[src/rtl/spi_gpio_pkg.sv]
// Shared definitions for the SPI GPIO expander: register addresses, command
// byte field positions, the soft-reset key and the frame FSM state type.
package spi_gpio_pkg;

    // Register addresses (command bits [6:4]); 6 and 7 are reserved.
    localparam logic [2:0] REG_OUT      = 3'd0;
    localparam logic [2:0] REG_DIR      = 3'd1;
    localparam logic [2:0] REG_IN       = 3'd2;
    localparam logic [2:0] REG_IRQ_EN   = 3'd3;
    localparam logic [2:0] REG_IRQ_STAT = 3'd4;
    localparam logic [2:0] REG_SOFT_RST = 3'd5;

    // Command byte layout: [7] write, [6:4] register, [3] reserved, [2:0] bank.
    localparam int unsigned CMD_WR_BIT   = 7;
    localparam int unsigned CMD_REG_LSB  = 4;
    localparam int unsigned CMD_RSVD_BIT = 3;
    localparam int unsigned CMD_BANK_LSB = 0;

    localparam logic [7:0] SOFT_RST_KEY = 8'hA5;

    typedef enum logic {
        EXP_CMD  = 1'b0,
        EXP_DATA = 1'b1
    } exp_state_t;

endpackage

[src/rtl/spi_gpio_expander_if.sv]
// SPI bus bundle for the GPIO expander.
//   ss   : select, active-high (frame open while 1)
//   sclk : SPI clock, mode 0
//   mosi : data towards the expander, MSB first
//   miso : data from the expander, MSB first
interface spi_gpio_expander_if;
    logic ss;
    logic sclk;
    logic mosi;
    logic miso;

    modport master (output ss, output sclk, output mosi, input miso);
    modport slave  (input ss, input sclk, input mosi, output miso);
endinterface

[src/rtl/spi_byte_slave.sv]
// Mode-0 SPI byte slave running in the clk domain.
//   clk, rst       : system clock, synchronous active-high reset
//   ss, sclk, mosi : raw asynchronous SPI inputs
//   tx_byte        : byte loaded into the miso shifter on the ss-rise pulse
//   miso           : MSB of the transmit shifter, 0 while ss is low
//   byte_done      : one-cycle pulse on the 8th sampled sclk rise of a frame
//   rx_byte        : received byte, valid while byte_done is high
module spi_byte_slave #(
    parameter int unsigned SYNC_STAGES = 2
) (
    input  logic       clk,
    input  logic       rst,
    input  logic       ss,
    input  logic       sclk,
    input  logic       mosi,
    input  logic [7:0] tx_byte,
    output logic       miso,
    output logic       byte_done,
    output logic [7:0] rx_byte
);

    logic [SYNC_STAGES-1:0] ss_sync;
    logic [SYNC_STAGES-1:0] sclk_sync;
    logic [SYNC_STAGES-1:0] mosi_sync;
    logic                   ss_d;
    logic                   sclk_d;
    logic                   ss_s;
    logic                   sclk_s;
    logic                   mosi_s;
    logic                   ss_rise;
    logic                   ss_fall;
    logic                   sclk_rise;
    logic                   sclk_fall;
    logic [6:0]             rx_q;
    logic [7:0]             tx_q;
    logic [3:0]             bit_cnt;

    assign ss_s   = ss_sync[SYNC_STAGES-1];
    assign sclk_s = sclk_sync[SYNC_STAGES-1];
    assign mosi_s = mosi_sync[SYNC_STAGES-1];

    assign ss_rise   = ss_s & ~ss_d;
    assign ss_fall   = ~ss_s & ss_d;
    assign sclk_rise = sclk_s & ~sclk_d;
    assign sclk_fall = ~sclk_s & sclk_d;

    // The 8th bit is taken straight from the synchroniser so the byte is
    // complete in the same cycle as the sclk-rise pulse that carries it.
    assign byte_done = ss_s & ~ss_rise & sclk_rise & (bit_cnt == 4'd7);
    assign rx_byte   = {rx_q, mosi_s};
    assign miso      = ss_s & tx_q[7];

    always_ff @(posedge clk) begin
        if (rst) begin
            ss_sync   <= '0;
            sclk_sync <= '0;
            mosi_sync <= '0;
            ss_d      <= 1'b0;
            sclk_d    <= 1'b0;
        end else begin
            ss_sync   <= {ss_sync[SYNC_STAGES-2:0], ss};
            sclk_sync <= {sclk_sync[SYNC_STAGES-2:0], sclk};
            mosi_sync <= {mosi_sync[SYNC_STAGES-2:0], mosi};
            ss_d      <= ss_s;
            sclk_d    <= sclk_s;
        end
    end

    always_ff @(posedge clk) begin
        if (rst) begin
            rx_q    <= '0;
            tx_q    <= '0;
            bit_cnt <= '0;
        end else if (ss_rise) begin
            rx_q    <= '0;
            tx_q    <= tx_byte;
            bit_cnt <= '0;
        end else if (ss_fall) begin
            tx_q <= '0;
        end else if (ss_s) begin
            // Counter saturates at 8 so trailing bits are ignored.
            if (sclk_rise && bit_cnt != 4'd8) begin
                rx_q    <= {rx_q[5:0], mosi_s};
                bit_cnt <= bit_cnt + 4'd1;
            end
            if (sclk_fall) begin
                tx_q <= {tx_q[6:0], 1'b0};
            end
        end
    end

endmodule

[src/rtl/spi_gpio_expander.sv]
// SPI-controlled GPIO expander: command/data frame FSM, per-bank register
// file (OUT, DIR, IN, IRQ_EN, IRQ_STAT, SOFT_RST) and edge interrupts.
//   clk, rst : system clock, synchronous active-high reset
//   spi      : SPI slave bus (ss, sclk, mosi in; miso out)
//   gpio_in  : asynchronous pin levels
//   gpio_out : OUT register
//   gpio_oe  : DIR register, 1 = drive
//   irq      : registered OR of IRQ_STAT
module spi_gpio_expander
    import spi_gpio_pkg::*;
#(
    parameter int unsigned NUM_GPIO    = 16,
    parameter int unsigned SYNC_STAGES = 2
) (
    input  logic                clk,
    input  logic                rst,
    spi_gpio_expander_if.slave  spi,
    input  logic [NUM_GPIO-1:0] gpio_in,
    output logic [NUM_GPIO-1:0] gpio_out,
    output logic [NUM_GPIO-1:0] gpio_oe,
    output logic                irq
);

    localparam int unsigned NUM_BANKS = NUM_GPIO / 8;

    exp_state_t          state_q;
    exp_state_t          state_d;
    logic [7:0]          cmd_q;
    logic [NUM_GPIO-1:0] out_q;
    logic [NUM_GPIO-1:0] dir_q;
    logic [NUM_GPIO-1:0] ien_q;
    logic [NUM_GPIO-1:0] ist_q;
    logic                irq_q;
    logic [NUM_GPIO-1:0] in_sync [SYNC_STAGES];
    logic [NUM_GPIO-1:0] in_d;
    logic [NUM_GPIO-1:0] in_s;
    logic [NUM_GPIO-1:0] in_edge;

    logic                byte_done;
    logic [7:0]          rx_byte;
    logic [7:0]          tx_byte;

    logic                cmd_wr;
    logic [2:0]          cmd_reg;
    logic [2:0]          cmd_bank;
    logic                unused_cmd_rsvd;
    logic                bank_ok;
    logic [NUM_GPIO-1:0] lane_mask;
    logic [NUM_GPIO-1:0] wr_data;
    logic [7:0]          rd_byte;
    logic                exec_wr;
    logic                wr_out;
    logic                wr_dir;
    logic                wr_ien;
    logic                wr_ist;
    logic                soft_rst;

    spi_byte_slave #(
        .SYNC_STAGES (SYNC_STAGES)
    ) u_byte (
        .clk       (clk),
        .rst       (rst),
        .ss        (spi.ss),
        .sclk      (spi.sclk),
        .mosi      (spi.mosi),
        .tx_byte   (tx_byte),
        .miso      (spi.miso),
        .byte_done (byte_done),
        .rx_byte   (rx_byte)
    );

    assign cmd_wr          = cmd_q[CMD_WR_BIT];
    assign cmd_reg         = cmd_q[CMD_REG_LSB +: 3];
    assign cmd_bank        = cmd_q[CMD_BANK_LSB +: 3];
    assign unused_cmd_rsvd = cmd_q[CMD_RSVD_BIT];

    assign in_s    = in_sync[SYNC_STAGES-1];
    assign in_edge = in_s ^ in_d;
    assign wr_data = {NUM_BANKS{rx_byte}};

    // Bank decode: a bank outside the configured pin count matches no lane,
    // which makes it read as 0x00 and ignore writes.
    always_comb begin
        bank_ok   = 1'b0;
        lane_mask = '0;
        rd_byte   = '0;
        for (int unsigned b = 0; b < NUM_BANKS; b++) begin
            if (cmd_bank == 3'(b)) begin
                bank_ok              = 1'b1;
                lane_mask[b*8 +: 8]  = '1;
                case (cmd_reg)
                    REG_OUT:      rd_byte = out_q[b*8 +: 8];
                    REG_DIR:      rd_byte = dir_q[b*8 +: 8];
                    REG_IN:       rd_byte = in_s[b*8 +: 8];
                    REG_IRQ_EN:   rd_byte = ien_q[b*8 +: 8];
                    REG_IRQ_STAT: rd_byte = ist_q[b*8 +: 8];
                    default:      rd_byte = '0;
                endcase
            end
        end
    end

    always_comb begin
        exec_wr  = byte_done && (state_q == EXP_DATA) && cmd_wr && bank_ok;
        wr_out   = exec_wr && (cmd_reg == REG_OUT);
        wr_dir   = exec_wr && (cmd_reg == REG_DIR);
        wr_ien   = exec_wr && (cmd_reg == REG_IRQ_EN);
        wr_ist   = exec_wr && (cmd_reg == REG_IRQ_STAT);
        soft_rst = exec_wr && (cmd_reg == REG_SOFT_RST) && (rx_byte == SOFT_RST_KEY);
        tx_byte  = ((state_q == EXP_DATA) && !cmd_wr) ? rd_byte : '0;
    end

    always_comb begin
        state_d = state_q;
        if (byte_done) begin
            case (state_q)
                EXP_CMD:  state_d = EXP_DATA;
                EXP_DATA: state_d = EXP_CMD;
                default:  state_d = EXP_CMD;
            endcase
        end
    end

    // Pin synchronisers are not cleared by SOFT_RST so IN keeps tracking pins.
    always_ff @(posedge clk) begin
        if (rst) begin
            for (int unsigned i = 0; i < SYNC_STAGES; i++) begin
                in_sync[i] <= '0;
            end
            in_d <= '0;
        end else begin
            in_sync[0] <= gpio_in;
            for (int unsigned i = 1; i < SYNC_STAGES; i++) begin
                in_sync[i] <= in_sync[i-1];
            end
            in_d <= in_s;
        end
    end

    always_ff @(posedge clk) begin
        if (rst || soft_rst) begin
            state_q <= EXP_CMD;
            cmd_q   <= '0;
            out_q   <= '0;
            dir_q   <= '0;
            ien_q   <= '0;
            ist_q   <= '0;
            irq_q   <= 1'b0;
        end else begin
            state_q <= state_d;
            if (byte_done && (state_q == EXP_CMD)) begin
                cmd_q <= rx_byte;
            end
            if (wr_out) begin
                out_q <= (out_q & ~lane_mask) | (wr_data & lane_mask);
            end
            if (wr_dir) begin
                dir_q <= (dir_q & ~lane_mask) | (wr_data & lane_mask);
            end
            if (wr_ien) begin
                ien_q <= (ien_q & ~lane_mask) | (wr_data & lane_mask);
            end
            // New edges are OR-ed in after the clear so a set wins.
            ist_q <= (ist_q & ~(wr_ist ? (wr_data & lane_mask) : '0))
                   | (in_edge & ien_q);
            irq_q <= |ist_q;
        end
    end

    assign gpio_out = out_q;
    assign gpio_oe  = dir_q;
    assign irq      = irq_q;

endmodule

[src/flat_wrapper.sv]
// flat-port wrapper written by rule: the top's interface ports become plain ports
module spi_gpio_expander_flat import spi_gpio_pkg::*;
#(
    parameter int unsigned NUM_GPIO    = 16,
    parameter int unsigned SYNC_STAGES = 2
)
  (clk, rst, gpio_in, gpio_out, gpio_oe, irq, spi_ss, spi_sclk, spi_mosi, spi_miso);
  spi_gpio_expander_if spi_i ();
  input  logic clk;
  input  logic rst;
  input  logic [NUM_GPIO-1:0] gpio_in;
  output logic [NUM_GPIO-1:0] gpio_out;
  output logic [NUM_GPIO-1:0] gpio_oe;
  output logic irq;
  input wire logic [$bits(spi_i.ss)-1:0] spi_ss;
  input wire logic [$bits(spi_i.sclk)-1:0] spi_sclk;
  input wire logic [$bits(spi_i.mosi)-1:0] spi_mosi;
  output wire logic [$bits(spi_i.miso)-1:0] spi_miso;
  assign spi_i.ss = spi_ss;
  assign spi_i.sclk = spi_sclk;
  assign spi_i.mosi = spi_mosi;
  assign spi_miso = spi_i.miso;
  spi_gpio_expander #(.NUM_GPIO(NUM_GPIO), .SYNC_STAGES(SYNC_STAGES)) u_core (.clk(clk), .rst(rst), .spi(spi_i), .gpio_in(gpio_in), .gpio_out(gpio_out), .gpio_oe(gpio_oe), .irq(irq));
endmodule
[config.mk]
export PLATFORM = asap7
export DESIGN_NAME = spi_gpio_expander_flat
export DESIGN_NICKNAME = d
export VERILOG_FILES = /design/src/rtl/spi_gpio_pkg.sv /design/src/rtl/spi_gpio_expander_if.sv /design/src/rtl/spi_byte_slave.sv /design/src/rtl/spi_gpio_expander.sv /design/src/flat_wrapper.sv
export SDC_FILE = /design/constraint.sdc
export NUM_CORES = 1
export LEC_CHECK = 0
export BUFFER_PORTS_ARGS = -buffer_cell BUFx2_ASAP7_75t_R
export CAP_MARGIN = 30
export CORE_AREA = 2 2 17.6 17.8
export CORNER = TC
export DETAILED_ROUTE_END_ITERATION = 10
export DIE_AREA = 0 0 19.6 19.8
export GPL_ROUTABILITY_DRIVEN = 0
export PLACE_DENSITY = 0.55
export SYNTH_ARGS = -nofsm -noshare
export SYNTH_HDL_FRONTEND = slang
export SYNTH_HIERARCHICAL = 1
export SYNTH_MINIMUM_KEEP_SIZE = 0
export SYNTH_SLANG_ARGS = --single-unit
[constraint.sdc]
# times in ps, capacitances in fF
create_clock -name clk -period 840 [get_ports clk]
set_input_delay 168 -clock clk [delete_from_list [all_inputs] [get_ports clk]]
set_output_delay 168 -clock clk [all_outputs]
set_load 3 [all_outputs]
==> implementation parameters, run 1 <==
Parameter                              Value

Timing
  Maximum clock frequency ... between 1500 and 2000 MHz
  Final hold violations ... 0
  Max Transition Viols Final ... 0
  Setup TNS after final layout ... 0 ps
  Worst Clk Skew ... roughly 5.9 ps
  Tightest Pin Transition ... between 200 and 250 ps
  Relative slew slack ... approximately 28%
  Count of final setup violators ... 0
  Tcrit/Tclk final ... between 60% and 70%
  Worst hold-check slack ... 45.33 ps
  Post-layout min period ... 504.3 ps
  Setup repair after global routing missed its margin ... no

Yosys
  Sequential element share of the synthesized area ... 45.44%
  Number of warnings issued by yosys ... 34
  Distinct cells, synth ... 40
  Synthesized area divided by synthesized cell count ... between 0.1 and 0.15 um^2
  Primary flip-flop cell chosen by synthesis mapping ... DFFHQNx1
  Post-Syn Area ... roughly 95 um^2
  Post-Synthesis Cells ... 678
  Flop and latch count out of synthesis ... around 150
  Fraction of registers with async set/reset ... 0%
  Nets in the synthesized netlist ... approximately 700

Power
  Part of the power in registers ... roughly 48%
  Switching portion of total power ... a little over a quarter
  Ratio of total power to cell area ... ~4300 nW/um^2
  Largest vdd supply drop ... 1.352 mV
  Total Power ... about 0.45 mW
  Net load switching power ... ~0.12 mW
  Clock network power share ... between 40% and 50%
  Internal power contribution ... between 0.3 and 0.4 mW
  Combinational fraction of design power ... ~3.1%
  Leakage Power ... 98.23 nW

Clock tree
  TritonCTS Sinks ... ~150
  CTS Buffer Depth ... 2
  Clock-pin slew on the worst setup and hold paths ... 19 ps
  Buffer count from post-CTS setup fixing ... 0
  Clock root buffer ... BUFx4
  TritonCTS clock tree ... done
  Insertion delay to the later sink of the worst-skew pair ... between 80 and 90 ps
  Hold bufs inserted after CTS ... 0
  H-tree levels ... 4
  CTS-repair resized insts ... 0
  Clock buffer count from CTS ... 17

Drt
  Antenna violation net count after detailed routing ... 0
  First-pass detailed-route iteration total ... 4
  Routed wire length per instance ... around 2.3 um
  Drt drc ... 0
  Routed vias/inst ... a little over 7
  Starting DRC count in detailed routing ... between 150 and 200
  Final WL ... ~1.9 mm
  Overall via count from detail_route ... between 5000 and 6000

Hold path
  Count of cells along the worst hold path ... 1
  Min-delay worst type ... reg2reg
  Worst min-delay path startpoint ... u_core/in_sync[0][5]$_SDFF_PP0_

Placement
  Estimated wirelength of the detail-placed design ... 1.388 mm
  Post-DP Area ... 97.79 um^2
  Input/output buffers ... 54

Critical path
  CP Data Arrival Time ... 580 ps
  Total number of cells along the worst setup path ... 7
  Worst Setup Path Type ... reg2reg
  Critical path cell sequence ... OR4x1 > OR5x1 > INVx2 > AND5x2 > AND5x2 > NOR2x2 > OA211x2
  Number of buffer and inverter instances along the worst setup path ... 1
  Largest driver fanout on the critical path ... 72
  Beginning of the worst register-to-register path ... u_core/u_byte/ss_sync[1]$_SDFF_PP0_
  Worst-path cell with the longest stage delay ... DFFHQNx1
  CP endpoint kind ... flip-flop
  Critical path launch point type ... flip-flop
  Depth of the most critical reg-to-reg path ... 7
  Worst setup path startpoint ... u_core/u_byte/ss_sync[1]$_SDFF_PP0_
  Worst endpoint required time ... roughly 900 ps
  Dominant delay contributor by cell family on the critical path ... simple AND/OR/NAND/NOR gates
  Most prevalent standard cell on the critical path ... AND5x2
  Largest stage delay on the critical path ... around 90 ps

Global routing
  Total routing usage reported by global routing ... 6.028%
  Largest net degree at the start of global routing ... 73
  Vias in the first global route ... roughly 5300
  First-pass GRT wire length ... just under 3 mm
  Overflow left after global routing ... 0

Floorplan
  Vertical die dimension ... between 15 and 20 um
  Row Count ... 57
  Io pins ... 55
  Die width ... roughly 20 um
  Area of the die ... roughly 390 um^2
  Initial core utilization ... ~40%
  Total core area ... roughly 240 um^2

Job
  Max Cap Violations ... 0

Finish
  Final cell area excluding filler cells ... around 100 um^2
  Antenna diodes ... 0
  Core occupancy in the finished layout ... 43.87%
  Proportion of layout cells with a drive suffix above 1 ... a little over a third
  P&R area growth vs syn ... 10.18%
  Final layout net count ... 723

Outcome
  Status ... finished clean
## per-layer routing
layer | vias to the layer above | global-route usage (%) | wire (um)
M1 | 2355 | - | -
M4 | 45 | 1.992 | 148
M3 | 284 | 11.22 | 882
M7 | - | 0 | 0
M2 | 3207 | 14.70 | 855
M5 | 0 | 1.529 | 44
M6 | 0 | 0 | 0
## power groups by stage
stage                     registers, mW  clock network [mW]  logic, mW
after global placement            0.223                   0     0.0140
after floorplan                   0.222                   0     0.0133
after CTS                         0.215               0.220     0.0141
final                             0.215               0.217     0.0139
after global routing              0.215               0.226     0.0148
after detailed placement          0.223                   0     0.0141
## layout make-up
type	count	area, um^2
fillers	1121	133.9
repair buffers	55	4.024
flip-flops and latches	148	43.16
multi-input cells	414	44.26
well taps	114	3.324
clock inverters	14	3.047
inverters	66	3.018
clock buffers	18	3.805
## worst reg2reg max path, stage by stage, from the launching register on
cell      delay (ps)
DFFHQNx1          93
OR4x1             63
OR5x1             55
INVx2             18
AND5x2            39
AND5x2            44
NOR2x2            68
OA211x2          116
## cells by family after synthesis
kind of cell,count (synthesis),synth area share (%)
buffers and inverters,116,7.952
AOI/OAI and AO/OA,179,22.52
xor gates and xnor gates,19,3.224
DFF,148,45.44
and+or+nand+nor,216,20.86
## state kept, by name (all words and copies together), names as in the netlist, 2 cells and up
name                     count
u_core/cmd_q                 7
u_core/gpio_oe              16
u_core/gpio_out             16
u_core/ien_q                16
u_core/in_d                 16
u_core/in_sync              32
u_core/ist_q                16
u_core/u_byte/bit_cnt        4
u_core/u_byte/mosi_sync      2
u_core/u_byte/rx_q           7
u_core/u_byte/sclk_sync      2
u_core/u_byte/ss_sync        2
u_core/u_byte/tx_q           8
## synth_stat cells (2+ instances only)
cell      number  area, um^2
AO22x1         4      0.5249
AND5x2         2      0.5832
AND4x1         4      0.4082
BUFx3         13       1.137
BUFx6f         9       1.312
AND5x1         3      0.3499
XOR2x2         6      0.9623
INVx1         61       2.668
AOI21x1       23       2.683
XNOR2x2       12       1.925
AO32x1        10       1.166
AOI211x1       2      0.3499
OAI22x1       16       2.333
OR3x1         14       1.225
BUFx2         27       1.968
AO21x1        20       1.750
AO222x2        4      0.6998
OA21x2        22       2.245
OA211x2       70       8.165
NAND2x1       79       6.911
OR4x1          6      0.6124
NOR2x2         2      0.2916
AOI221x1       5       1.021
AND3x1         8      0.6998
INVx2          3      0.1750
NOR2x1        57       4.986
AND2x2        33       2.887
OR2x2          3      0.2624
DFFHQNx1     148       43.16
OR5x1          2      0.2333
## final timing paths
kind / end / slack, ps
setup / recovery: u_core/gpio_out[2]$_SDFFE_PP0P_ / 336
hold / removal: u_core/in_sync[0][21]$_SDFF_PP0_ / 45
setup reg to reg: u_core/gpio_out[2]$_SDFFE_PP0P_ / 336
hold reg to reg: u_core/in_sync[0][21]$_SDFF_PP0_ / 45
## cells in the final DEF, fill, tap and decap left out, types with 10 or more instances in the layout
cell,count
NOR2x1,57
INVx1,61
AO32x1,10
OA21x2,22
BUFx10,16
AO21x1,20
AND2x2,33
OAI22x1,16
XNOR2x2,12
DFFHQNx1,148
OA211x2,70
OR3x1,14
BUFx2,54
AOI21x1,23
NAND2x1,79
## metrics by stage
stage	std cells	setup WS (ps)
2_1_floorplan	678	433.3
3_3_place_gp	797	358.8
3_5_place_dp	797	354.5
4_1_cts	829	346.1
5_1_grt	829	320.5
6_report	829	335.7
(Power assumes the default switching activity.)
==> run 2: changes to the inputs <==
==> constraint.sdc (replaced) <==
# times in ps, capacitances in fF
create_clock -name clk -period 480 [get_ports clk]
set_input_delay 96 -clock clk [delete_from_list [all_inputs] [get_ports clk]]
set_output_delay 96 -clock clk [all_outputs]
set_load 3 [all_outputs]
==> run 2 against run 1 <==
  * Via count grew 1.5%
  * Power grew 71%
  * Worst setup slack lost 290 ps
  * Maximum frequency grew 16%
  * Clock-buffer cell count shrank 1
  * Die area is the same
  * Critical endpoint is now u_core/gpio_oe[7]$_SDFFE_PP0P_
  * Largest power group is now sequential cells
==> implementation parameters, run 2 (synthesis gave the netlist of run 1 again) <==
Parameter                              Value

Floorplan
  Io pins ... 55 (unchanged)
  Initial core utilization ... 39.82% (unchanged)
  Total core area ... 238.5 um^2 (unchanged)
  Die width ... 19.60 um (unchanged)
  Area of the die ... 388.1 um^2 (unchanged)
  Vertical die dimension ... 19.80 um (unchanged)
  Row Count ... 57 (unchanged)

Timing
  Tcrit/Tclk final ... 90.95% (+31 points)
  Worst Clk Skew ... 5.823 ps (-0.03285 ps)
  Tightest Pin Transition ... 152.6 ps (-76.69 ps)
  Worst hold-check slack ... 27.84 ps (-17.49 ps)
  Maximum clock frequency ... 2291 MHz (+16%)
  Final hold violations ... 0 (unchanged)
  Relative slew slack ... 52.32% (+24 points)
  Setup repair after global routing missed its margin ... no
  Count of final setup violators ... 0 (unchanged)
  Setup slack of the critical path after layout ... 43.45 ps (-292.3 ps)
  Max Transition Viols Final ... 0 (unchanged)
  Setup TNS after final layout ... 0 ps (unchanged)
  Post-layout min period ... 436.6 ps (-67.71 ps)

Global routing
  Most crowded layer after global routing ... M2
  Total routing usage reported by global routing ... 6.288% (+0.26 points)
  Overflow left after global routing ... 0 (unchanged)
  Fraction of M3 tracks used by global routing ... 11.72% (+0.50 points)
  M4 layer usage reported by global route ... 2.181% (+0.19 points)
  Largest net degree at the start of global routing ... 35 (-52%)
  M2 usage in global routing ... 14.94% (+0.24 points)
  First-pass GRT wire length ... 3.049 mm (+3.6%)
  Vias in the first global route ... 5359 (+1.8%)

Drt
  First-pass detailed-route iteration total ... 4 (unchanged)
  Drt drc ... 0 (unchanged)
  Final WL ... 1.999 mm (+3.5%)
  Routed wire length per instance ... 2.397 um (+2.9%)
  M3 Wirelength ... 915 um (+3.7%)
  Starting DRC count in detailed routing ... 152 (-18%)
  Routed vias/inst ... 7.171 (+0.92%)
  Routed length on M2 ... 872 um (+2.0%)
  M4 wire len ... 150 um (+1.4%)
  Antenna violation net count after detailed routing ... 0 (unchanged)
  Overall via count from detail_route ... 5981 (+1.5%)

Finish
  Antenna diodes ... 0 (unchanged)
  Filler-free cell count of the finished design ... 834 (+0.60%)
  Proportion of layout cells with a drive suffix above 1 ... 35.56% (+0.45 points)
  Core occupancy in the finished layout ... 44.04% (+0.17 points)
  Flip-flop count of the largest register after layout ... 32 (unchanged)
  P&R area growth vs syn ... 10.61%
  Final layout net count ... 728 (+0.69%)
  Top library cells by usage in the layout, fill and taps aside ... DFFHQNx1 (148), NAND2x1 (79), OA211x2 (70)
  Filler Cells Inserted ... 1137 (+1.4%)
  Final cell area excluding filler cells ... 105.0 um^2 (+0.39%)
  Most common cell after layout, fill and taps aside ... DFFHQNx1
  Register containing the most flip-flops in the final layout ... u_core/in_sync

Critical path
  Total number of cells along the worst setup path ... 8 (+1)
  Depth of the most critical reg-to-reg path ... 8 (+1)
  Largest driver fanout on the critical path ... 34 (-53%)
  CP endpoint kind ... flip-flop
  Worst-path cell with the longest stage delay ... DFFHQNx1
  Number of buffer and inverter instances along the worst setup path ... 2 (+1)
  Worst Setup Path Type ... reg2reg
  Largest stage delay on the critical path ... 73 ps (-19 ps)
  Critical path cell sequence ... OR4x1 > OR5x1 > INVx2 > AND5x2 > AND5x2 > NOR2x2 > BUFx6f > OA211x2
  Most prevalent standard cell on the critical path ... AND5x2
  Worst endpoint required time ... 557 ps (-359 ps)
  CP Data Arrival Time ... 513 ps (-66 ps)
  Dominant delay contributor by cell family on the critical path ... simple AND/OR/NAND/NOR gates
  Critical path launch point type ... flip-flop

Power
  Leakage Power ... 98.46 nW (+0.23%)
  Total Power ... 0.7615 mW (+71%)
  Ratio of total power to cell area ... 7249 nW/um^2 (+70%)
  Largest vdd supply drop ... 2.937 mV (+120%)

Clock tree
  H-tree levels ... 4 (unchanged)
  Insertion delay to the later sink of the worst-skew pair ... 85 ps (about the same)
  Hold bufs inserted after CTS ... 0 (unchanged)
  CTS-repair resized insts ... 0 (unchanged)
  TritonCTS clock tree ... done
  Buffer count from post-CTS setup fixing ... 0 (unchanged)
  CTS Buffer Depth ... 2 (unchanged)
  Clock buffer count from CTS ... 17 (unchanged)
  Clock root buffer ... BUFx4
  Clock-pin slew on the worst setup and hold paths ... 19 ps (about the same)
  TritonCTS Sinks ... 148 (unchanged)

Placement
  Estimated wirelength of the detail-placed design ... 1.441 mm (+3.8%)
  Input/output buffers ... 54 (unchanged)
  Post-Place Cells ... 802 (+0.63%)
  Dpl ws ... 50.40 ps (-304.1 ps)
  Post-DP Area ... 98.28 um^2 (+0.51%)

Hold path
  Count of cells along the worst hold path ... 2 (+1)
  Min-delay worst type ... in2reg

Job
  Max Cap Violations ... 0 (unchanged)

Outcome
  Status ... finished clean
==> run 2: metal layers <==
layer	up-vias	part of all wire (%)
M1	2366	-
M2	3252	44
M3	311	46
M4	52	7.5
M5	0	3.0
M6	0	0
M7	-	0
==> run 2: worst register-to-register path: stages (launching register included) <==
cell and delay [ps]:
DFFHQNx1 73, OR4x1 57, OR5x1 54, INVx2 18, AND5x2 40, AND5x2 44, NOR2x2 33, BUFx6f 46
OA211x2 64
==> run 2: power breakdown <==
| part | internal, mW | switching (mW) |
|---|---|---|
| clock network | 0.173 | 0.187 |
| logic | 0.0118 | 0.0138 |
| registers | 0.371 | 0.00491 |
| total | 0.556 | 0.206 |
==> run 2: path summary, 6_finish.rpt <==
path,startpoint,endpoint,slack [ps]
hold reg to reg,u_core/in_sync[0][5]$_SDFF_PP0_,u_core/in_sync[0][21]$_SDFF_PP0_,45
setup / recovery,u_core/u_byte/sclk_sync[1]$_SDFF_PP0_,u_core/gpio_oe[7]$_SDFFE_PP0P_,43
setup reg to reg,u_core/u_byte/sclk_sync[1]$_SDFF_PP0_,u_core/gpio_oe[7]$_SDFFE_PP0P_,43
hold / removal,gpio_in[14],u_core/in_sync[0][14]$_SDFF_PP0_,28
==> run 2: cell type report <==
cell class | count | area, um^2 | area share, %
timing repair buffer | 60 | 4.520 | 4.303
clock buffer | 17 | 3.368 | 3.206
clock inverter | 15 | 3.397 | 3.234
tap | 114 | 3.324 | 3.164
inverter | 66 | 3.018 | 2.873
multi-input combinational | 414 | 44.26 | 42.14
sequential | 148 | 43.16 | 41.08
==> run 3: changes to the inputs <==
==> constraint.sdc (replaced) <==
# times in ps, capacitances in fF
create_clock -name clk -period 560 [get_ports clk]
set_input_delay 112 -clock clk [delete_from_list [all_inputs] [get_ports clk]]
set_output_delay 112 -clock clk [all_outputs]
set_load 3 [all_outputs]
==> run 3 against run 2 <==
  * Register-to-register slack improved by 28 ps
  * Combinational power decreased by 16%
  * Via count decreased by 1.6%
  * Non-clock buffer count decreased by 3
  * Maximum frequency decreased by 11%
  * Routed wire length decreased by 3.0%
  * Global-route usage decreased by 0.22 points
  * Critical path type unchanged
  * Critical endpoint is now u_core/gpio_out[0]$_SDFFE_PP0P_
==> implementation parameters, run 3 (synthesis gave the netlist of run 1 again) <==
Parameter                              Value

Drt
  Antenna violation net count after detailed routing ... 0 (unchanged)
  Final WL ... 1.940 mm (-3.0%)
  Overall via count from detail_route ... 5883 (-1.6%)
  Routed wire length per instance ... 2.335 um (-2.6%)
  Starting DRC count in detailed routing ... 201 (+32%)
  Drt drc ... 0 (unchanged)
  First-pass detailed-route iteration total ... 4 (unchanged)
  Routed vias/inst ... 7.079 (-1.3%)

Floorplan
  Die width ... 19.60 um (unchanged)
  Area of the die ... 388.1 um^2 (unchanged)
  Row Count ... 57 (unchanged)
  Vertical die dimension ... 19.80 um (unchanged)
  Io pins ... 55 (unchanged)
  Total core area ... 238.5 um^2 (unchanged)
  Initial core utilization ... 39.82% (unchanged)

Finish
  Register containing the most flip-flops in the final layout ... u_core/in_sync
  Proportion of layout cells with a drive suffix above 1 ... 35.29% (-0.27 points)
  Core occupancy in the finished layout ... 43.86% (-0.18 points)
  Top library cells by usage in the layout, fill and taps aside ... DFFHQNx1 (148), NAND2x1 (79), OA211x2 (70)
  Final layout net count ... 725 (-0.41%)
  Antenna diodes ... 0 (unchanged)
  Area taken by flip-flops and latches ... 43.16 um^2 (unchanged)
  P&R area growth vs syn ... 10.15%
  Flip-flop count of the largest register after layout ... 32 (unchanged)
  Most common cell after layout, fill and taps aside ... DFFHQNx1
  Total area of multi-input combinational cells ... 44.26 um^2 (unchanged)
  Filler Cells Inserted ... 1117 (-1.8%)

Clock tree
  Insertion delay to the later sink of the worst-skew pair ... 84 ps (about the same)
  Clock buffer count from CTS ... 17 (unchanged)
  Buffer count from post-CTS setup fixing ... 0 (unchanged)
  CTS Buffer Depth ... 2 (unchanged)
  Hold bufs inserted after CTS ... 0 (unchanged)
  H-tree levels ... 4 (unchanged)
  Clock root buffer ... BUFx4
  CTS-repair resized insts ... 0 (unchanged)
  Clock-pin slew on the worst setup and hold paths ... 17 ps (-2 ps)
  TritonCTS Sinks ... 148 (unchanged)
  TritonCTS clock tree ... done

Global routing
  Vias in the first global route ... 5368 (+0.17%)
  Overflow left after global routing ... 0 (unchanged)
  Total routing usage reported by global routing ... 6.072% (-0.22 points)
  Largest net degree at the start of global routing ... 73 (+110%)
  First-pass GRT wire length ... 2.978 mm (-2.3%)

Timing
  Worst Clk Skew ... 6.011 ps (+0.1877 ps)
  Setup TNS after final layout ... 0 ps (unchanged)
  Tcrit/Tclk final ... 87.33% (-3.6 points)
  Final hold violations ... 0 (unchanged)
  Post-layout min period ... 489.0 ps (+52.47 ps)
  Worst hold-check slack ... 44.37 ps (+16.53 ps)
  Max Transition Viols Final ... 0 (unchanged)
  Maximum clock frequency ... 2045 MHz (-11%)
  Setup slack of the critical path after layout ... 70.98 ps (+27.53 ps)
  Relative slew slack ... 27.39% (-25 points)
  Setup repair after global routing missed its margin ... no
  Tightest Pin Transition ... 232.4 ps (+79.79 ps)
  Count of final setup violators ... 0 (unchanged)

Placement
  Dpl ws ... 91.99 ps (+41.59 ps)
  Input/output buffers ... 54 (unchanged)
  Estimated wirelength of the detail-placed design ... 1.398 mm (-3.0%)

Critical path
  Worst setup path startpoint ... u_core/u_byte/ss_sync[1]$_SDFF_PP0_
  Beginning of the worst register-to-register path ... u_core/u_byte/ss_sync[1]$_SDFF_PP0_
  Worst endpoint required time ... 634 ps (+78 ps)
  CP Data Arrival Time ... 563 ps (+50 ps)
  Dominant delay contributor by cell family on the critical path ... simple AND/OR/NAND/NOR gates
  Worst-path cell with the longest stage delay ... OA211x2
  CP endpoint kind ... flip-flop
  Largest driver fanout on the critical path ... 72 (+110%)
  Worst Setup Path Type ... reg2reg
  Most prevalent standard cell on the critical path ... AND5x2
  Critical path cell sequence ... BUFx3 > OR4x1 > OR5x1 > INVx2 > AND5x2 > AND5x2 > NOR2x2 > OA211x2
  Critical path launch point type ... flip-flop
  Largest stage delay on the critical path ... 92 ps (+19 ps)
  Number of buffer and inverter instances along the worst setup path ... 2 (unchanged)

Hold path
  Min-delay worst type ... reg2reg
  Worst min-delay path startpoint ... u_core/u_byte/ss_sync[0]$_SDFF_PP0_

Job
  Max Cap Violations ... 0 (unchanged)

Power
  Ratio of total power to cell area ... 6136 nW/um^2 (-15%)
  Leakage Power ... 97.51 nW (-0.97%)
  Largest vdd supply drop ... 2.808 mV (-4.4%)

Outcome
  Status ... finished clean
run 3: stage by stage:
stage	total power [mW]	area, um^2	cells
floorplan	0.3530	94.97	678
global placement	0.3551	97.96	799
detailed placement	0.3553	97.96	799
CTS	0.6452	104.6	831
global route	0.6565	104.6	831
finish	0.6419	104.6	831
run 3: where the power goes:
| part | switching, mW | leakage, nW | internal [mW] |
|---|---|---|---|
| clock network | 0.147 | 7.41 | 0.151 |
| logic | 0.0117 | 57.4 | 0.00974 |
| registers | 0.00418 | 32.7 | 0.319 |
run 3: worst paths after layout:
kind                                         end  slack [ps]  depth (start not counted)
max              u_core/gpio_out[0]$_SDFFE_PP0P_          71                          8
min reg2reg  u_core/u_byte/ss_sync[1]$_SDFF_PP0_          44                          1
max reg2reg      u_core/gpio_out[0]$_SDFFE_PP0P_          71                          8
min          u_core/u_byte/ss_sync[1]$_SDFF_PP0_          44                          1
run 3: area by class of cell:
| type | count | share of cell area, % |
|---|---|---|
| multi-input cells | 414 | 42.31 |
| flip-flops and latches | 148 | 41.25 |
| repair buffers | 57 | 4.014 |
| clock buffers | 19 | 3.484 |
| well taps | 114 | 3.178 |
| inverters | 66 | 2.885 |
| clock inverters | 13 | 2.871 |
run 3: layer usage:
layer	up-vias	global-route usage, %	routed length [um]
M1	2359	-	-
M2	3189	14.58	840
M3	297	11.45	892
M4	38	2.440	169
M5	0	1.157	37
M6	0	0	0
M7	-	0	0
run 3: worst reg2reg max path, stage delays in order, from the launching register on:
cell and delay [ps]:
DFFHQNx1 49, BUFx3 32, OR4x1 56, OR5x1 55
INVx2 18, AND5x2 38, AND5x2 43, NOR2x2 72
OA211x2 116
